`src/rtl/elevator_pkg.sv`:
```
// elevator_pkg: shared door state encoding and counter widths for the elevator door logic
package elevator_pkg;
    typedef enum logic [1:0] {
        ST_CLOSED  = 2'b00,
        ST_OPENING = 2'b01,
        ST_OPEN    = 2'b10,
        ST_CLOSING = 2'b11
    } door_state_t;
    localparam int TICK_W   = 8;
    localparam int REOPEN_W = 4;
endpackage

```
`src/rtl/door_sequencer_tick_sync.sv`:
```
// tick_sync: brings a slow clock-like signal into the clk domain and emits a 1-clk pulse per rising edge
//   clk, button_reset (async, active-high) | slow_in: asynchronous slow input | tick: registered edge pulse
module tick_sync (
    input  logic clk,
    input  logic button_reset,
    input  logic slow_in,
    output logic tick
);
    // sr[1:0] is the synchronizer, sr[2] holds the previous synced value for edge detection
    logic [2:0] sr;
    always_ff @(posedge clk or posedge button_reset) begin
        if (button_reset) begin
            sr   <= '0;
            tick <= 1'b0;
        end else begin
            sr   <= {sr[1:0], slow_in};
            tick <= sr[1] & ~sr[2];
        end
    end
endmodule

```
`src/rtl/door_sequencer.sv`:
```
// door_sequencer: runs the door open/hold/close sequence from door_clk ticks and grants car motion
//   clk, button_reset (async, active-high)
//   door_clk: slow timing input | open_request, weight_limit_exceeded, obstruction: car/sensor inputs
//   door_state, motor_open, motor_close, door_closed, move_enable, fault: registered outputs
module door_sequencer
    import elevator_pkg::*;
#(
    parameter int OPEN_TICKS  = 2,
    parameter int HOLD_TICKS  = 3,
    parameter int CLOSE_TICKS = 2,
    parameter int MAX_REOPEN  = 3
) (
    input  logic       clk,
    input  logic       button_reset,
    input  logic       door_clk,
    input  logic       open_request,
    input  logic       weight_limit_exceeded,
    input  logic       obstruction,
    output logic [1:0] door_state,
    output logic       motor_open,
    output logic       motor_close,
    output logic       door_closed,
    output logic       move_enable,
    output logic       fault
);
    localparam logic [TICK_W-1:0]   OPEN_LAST  = TICK_W'(OPEN_TICKS - 1);
    localparam logic [TICK_W-1:0]   HOLD_LAST  = TICK_W'(HOLD_TICKS - 1);
    localparam logic [TICK_W-1:0]   CLOSE_LAST = TICK_W'(CLOSE_TICKS - 1);
    localparam logic [REOPEN_W-1:0] REOPEN_MAX = REOPEN_W'(MAX_REOPEN);

    door_state_t          state, state_n;
    logic [TICK_W-1:0]    tick_cnt, cnt_n;
    logic [REOPEN_W-1:0]  reopen_cnt, reopen_n;
    logic                 fault_n, tick, hold_block;

    tick_sync u_tick_sync (
        .clk          (clk),
        .button_reset (button_reset),
        .slow_in      (door_clk),
        .tick         (tick)
    );

    assign door_state = state;
    // any of these keeps the door open and restarts the dwell
    assign hold_block = weight_limit_exceeded | obstruction | open_request;

    always_ff @(posedge clk or posedge button_reset) begin
        if (button_reset) begin
            state       <= ST_CLOSED;
            tick_cnt    <= '0;
            reopen_cnt  <= '0;
            fault       <= 1'b0;
            motor_open  <= 1'b0;
            motor_close <= 1'b0;
            door_closed <= 1'b1;
            move_enable <= 1'b1;
        end else begin
            state       <= state_n;
            tick_cnt    <= cnt_n;
            reopen_cnt  <= reopen_n;
            fault       <= fault_n;
            motor_open  <= state_n == ST_OPENING;
            motor_close <= state_n == ST_CLOSING;
            door_closed <= state_n == ST_CLOSED;
            move_enable <= state_n == ST_CLOSED && !open_request;
        end
    end

    always_comb begin
        state_n  = state;
        cnt_n    = tick ? tick_cnt + 1'b1 : tick_cnt;
        reopen_n = reopen_cnt;
        fault_n  = fault;
        case (state)
            ST_CLOSED: begin
                cnt_n = '0;
                if (open_request) state_n = ST_OPENING;
            end
            ST_OPENING: begin
                if (tick && tick_cnt == OPEN_LAST) begin
                    state_n = ST_OPEN;
                    cnt_n   = '0;
                end
            end
            ST_OPEN: begin
                if (hold_block) cnt_n = '0;
                else if (tick && tick_cnt == HOLD_LAST) begin
                    state_n = ST_CLOSING;
                    cnt_n   = '0;
                end
            end
            ST_CLOSING: begin
                // reversal wins over a coincident tick; the reopen count saturates
                if (obstruction || weight_limit_exceeded) begin
                    state_n  = ST_OPENING;
                    cnt_n    = '0;
                    reopen_n = &reopen_cnt ? reopen_cnt : reopen_cnt + 1'b1;
                    if (obstruction && reopen_n >= REOPEN_MAX) fault_n = 1'b1;
                end else if (open_request) begin
                    state_n = ST_OPENING;
                    cnt_n   = '0;
                end else if (tick && tick_cnt == CLOSE_LAST) begin
                    state_n  = ST_CLOSED;
                    cnt_n    = '0;
                    reopen_n = '0;
                    fault_n  = 1'b0;
                end
            end
        endcase
    end
endmodule

```
`config.mk`:
```
export PLATFORM = asap7
export DESIGN_NAME = door_sequencer
export DESIGN_NICKNAME = d
export VERILOG_FILES = /design/src/rtl/elevator_pkg.sv /design/src/rtl/door_sequencer_tick_sync.sv /design/src/rtl/door_sequencer.sv
export SDC_FILE = /design/constraint.sdc
export NUM_CORES = 1
export LEC_CHECK = 0
export ABC_AREA = 1
export BUFFER_PORTS_ARGS = -buffer_cell BUFx2_ASAP7_75t_R
export CELL_PAD_IN_SITES_DETAIL_PLACEMENT = 2
export CELL_PAD_IN_SITES_GLOBAL_PLACEMENT = 2
export CORE_MARGIN = 2
export CORE_UTILIZATION = 40
export CORNER = BC
export CTS_CLUSTER_SIZE = 10
export DETAILED_ROUTE_END_ITERATION = 12
export PLACE_DENSITY = 0.93
export SLEW_MARGIN = 10
export SYNTH_ARGS = -nofsm -noshare
export SYNTH_HDL_FRONTEND = slang
export SYNTH_SLANG_ARGS = --single-unit
```
`constraint.sdc`:
```
# times in ps, capacitances in fF
create_clock -name clk -period 248 [get_ports clk]
set_clock_uncertainty 15 [all_clocks]
set_input_delay 24.8 -clock clk [delete_from_list [all_inputs] [get_ports clk]]
set_output_delay 24.8 -clock clk [all_outputs]
set_load 10 [all_outputs]
```
==> flow_metrics.py <==
metrics = {
    "outcome": {
        "status": "complete, no violations",
    },
    "detailed_routing": {
        "wl_m3_um": 202,
        "ant_nets": 0,
        "wl_m2_um": 137,
        "firstDrtPassIters": 3,
        "wl_per_cell_um": 1.622,
        "drt_iter0_markers": 43,
        "wl_m4_um": 13,
        "route.detailed.drc": 0,
        "vias": 1165,
        "drt-vias-per-instance": 5.248,
        "routed_wl_um": 360,
    },
    "worst_setup_path": {
        "reg2reg_slack_ps": 48,
        "worstPathRequired_ps": 256,
        "startpoint_type": "flop",
        "arrival_ps": 208,
        "r2r_start": "tick_cnt[4]",
        "reg2reg_to": "tick_cnt[1]",
        "r2r_cells": 7,
        "crit_fanout": 8,
        "critPathCaptureType": "flop",
        "crit_type": "reg2reg",
    },
    "synth": {
        "synth-adder-area-share_pct": 0,
        "yosys.area_share.simple_pct": 28.08,
        "synth_comb_area_leader": "simple AND/OR/NAND/NOR gates",
        "netlist_instances": 137,
        "synth_seq_cells": 22,
        "yosysWarnings": 1,
        "synthTopCellsByArea": "DFFASRHQNx1 44%, NOR2x1 8.7%, AOI21x1 5.5%",
        "synth_cell_type_count": 22,
        "syn_area_um2": 19.06,
        "avgSynthCellArea_um2": 0.1391,
        "yosysTopAreaCellShare_pct": 43.76,
        "synth_compound_area_share_pct": 14.77,
        "yosys.area.top_type": "DFFASRHQNx1",
        "synth_xor_area_share_pct": 5.050,
        "ys_seq_area_share_pct": 43.76,
    },
    "global_route": {
        "top_usage_layer": "M3",
        "grt_overflow": 0,
        "m2_usage_pct": 7.921,
        "grtUsagem3_pct": 8.740,
        "use_m4_pct": 1.394,
        "grt_start_max_net_pins": 23,
        "grt_pass1_wl_um": 610,
        "first_global_vias": 1239,
        "grtUsageTotal_pct": 3.925,
    },
    "timing": {
        "fin_ws_ps": 48.16,
        "slew_viol_final": 0,
        "relSlewSlack_pct": 55.31,
        "hold_violations": 0,
        "period_minus_slack_ps": 199.8,
        "tns_ps": 0,
        "finalSetupViolations": 0,
        "min_period_over_period_pct": 80.58,
        "tightest_slew_ps": 143.0,
        "rsz0062_at_grt": "no",
        "max_freq_ghz": 5.004,
    },
    "hold_path": {
        "hold_depth": 4,
        "worstHoldPathType": "in2reg",
        "min_to": "fault",
        "worstHoldStart": "obstruction",
    },
    "floorplanning": {
        "die_y_um": 10.90,
        "start_util_pct": 43.22,
        "coreArea_um2": 44.09,
        "row_count": 24,
        "io_pins": 13,
        "dieArea_um2": 118.9,
        "die_w_um": 10.90,
    },
    "clock_tree": {
        "postCtsResizedCells": 0,
        "cts_buffers": 3,
        "ctsLongestPathBuffers": 2,
        "clk_latency_ps": 36,
        "clkTransAtPathRegs_ps": 28,
        "cts_tree": "done",
        "clock-sinks": 22,
        "clock_tree.root_cell": "BUFx2",
        "htreeDepth": 1,
    },
    "placed_design": {
        "finalWeightedCongestion": 0.5236,
        "place_ws_ps": 50.66,
        "dpl.cell_count": 215,
        "dp.final_hpwl_um": 297.1,
        "port_buffers": 12,
    },
    "power_and_ir_drop": {
        "sw_frac_of_total_pct": 50.22,
        "switchingPower_uw": 289.6,
        "comb_power_share_pct": 53.2,
        "peakVddDrop_mv": 4.465,
        "pwr-share-seq_pct": 33.6,
        "power_density_nw_per_um2": 25470,
        "p_int_uw": 287.0,
        "pwr-share-clk_pct": 13.2,
        "p_leak_uw": 0.01050,
    },
    "layout": {
        "diodes": 0,
        "syn2layout_area_growth_pct": 18.82,
        "nets": 181,
        "final_cells": 222,
        "drive_gt1_share_pct": 26.44,
        "n_fill_cell": 312,
    },
    "run": {
        "max-cap-violations": 0,
    },
}
-- flip-flops by register name (all words and copies together), names as in the netlist --
register          count
door_closed           1
door_state            2
fault                 1
motor_close           1
motor_open            1
reopen_cnt            4
tick_cnt              8
u_tick_sync.sr        3
u_tick_sync.tick      1
-- worst max path at each step --
stage	startpoint	endpoint
2_1_floorplan	door_state[0]	fault
4_1_cts	tick_cnt[2]	tick_cnt[7]
3_3_place_gp	tick_cnt[4]	tick_cnt[7]
6_report	tick_cnt[4]	tick_cnt[1]
3_5_place_dp	tick_cnt[4]	tick_cnt[7]
5_1_grt	tick_cnt[2]	tick_cnt[7]
-- through the flow --
stage | instance area (µm²) | utilization (%) | total power, µW | hold WS (ps)
after CTS | 22.64 | 51.36 | 580.4 | 2.243
after detailed placement | 22.03 | 49.97 | 505.8 | 10.97
after global placement | 22.03 | 49.97 | 495.9 | 10.91
final | 22.64 | 51.36 | 576.6 | 2.293
after floorplan | 19.97 | - | 465.4 | -0.1718
after global routing | 22.64 | 51.36 | 598.1 | 0.8198
-- worst max-delay path: stages, from the launching register on --
cell and delay [ps]:
DFFASRHQNx1 60, NAND2x1 18, NOR2x1 16, NAND2x1 14, OAI21x1 15, INVx2 8
OAI21x1 25, NOR2x1 15
-- routing by layer --
metal  share of wire (%)  vias to the layer above
M7                     0                        -
M6                     0                        0
M5                   1.9                        0
M4                   3.6                        9
M3                    56                       24
M2                    38                      666
M1                     -                      466
-- layout make-up --
cell class | instances | area (µm²) | area share [%]
multi-input combinational | 83 | 9.127 | 40.31
sequential | 22 | 8.340 | 36.83
tap | 48 | 1.400 | 6.182
inverter | 28 | 1.327 | 5.860
timing repair buffer | 15 | 1.094 | 4.829
tie | 22 | 0.9623 | 4.250
clock buffer | 4 | 0.3937 | 1.739
-- cell families after synthesis --
family / after synthesis
xor+xnor: 6
simple gates: 52
compound gates: 25
buf+inv: 31
other cells: 1
flops: 22
-- power by group through the flow --
| stage | Clock (µW) | Sequential (µW) | Combinational (µW) |
|---|---|---|---|
| 6_report | 76.3 | 193 | 307 |
| 5_1_grt | 79.9 | 196 | 322 |
| 4_1_cts | 76.0 | 194 | 311 |
| 3_5_place_dp | 0 | 198 | 308 |
| 3_3_place_gp | 0 | 196 | 300 |
| 2_1_floorplan | 0 | 182 | 284 |
-- what timing repair did --
action / CTS / global route
endpoints found under the hold margin: 1 / 0
hold buffers: 3 / 0
setup buffers: 0 / 0
-- synthesized netlist by cell type --
| cell type | number |
|---|---|
| OR2x2 | 2 |
| NAND2x2 | 2 |
| AOI21x1 | 9 |
| INVx1 | 23 |
| OAI22x1 | 1 |
| AND3x1 | 3 |
| INVx3 | 2 |
| XOR2x2 | 3 |
| NOR2x2 | 3 |
| AND2x2 | 4 |
| NAND3x1 | 5 |
| BUFx2 | 3 |
| TIEHIx1 | 1 |
| NOR2x1 | 19 |
| OAI21x1 | 8 |
| XNOR2x2 | 3 |
| NOR3x1 | 2 |
| AO21x1 | 2 |
| OA21x2 | 5 |
| INVx2 | 3 |
| NAND2x1 | 12 |
| DFFASRHQNx1 | 22 |
-- cell usage in the layout (no fill, tap or decap) --
cell,synthesis,layout
AND2x2,4,4
AND3x1,3,3
AO21x1,2,2
AOI21x1,9,9
BUFx2,3,18
BUFx8,0,1
DFFASRHQNx1,22,22
INVx1,23,23
INVx2,3,3
INVx3,2,2
NAND2x1,12,12
NAND2x2,2,2
NAND3x1,5,5
NOR2x1,19,19
NOR2x2,3,3
NOR3x1,2,2
OA21x2,5,5
OAI21x1,8,8
OAI22x1,1,1
OR2x2,2,2
TIEHIx1,1,22
XNOR2x2,3,3
XOR2x2,3,3
Power figures use the tool's default switching activity.
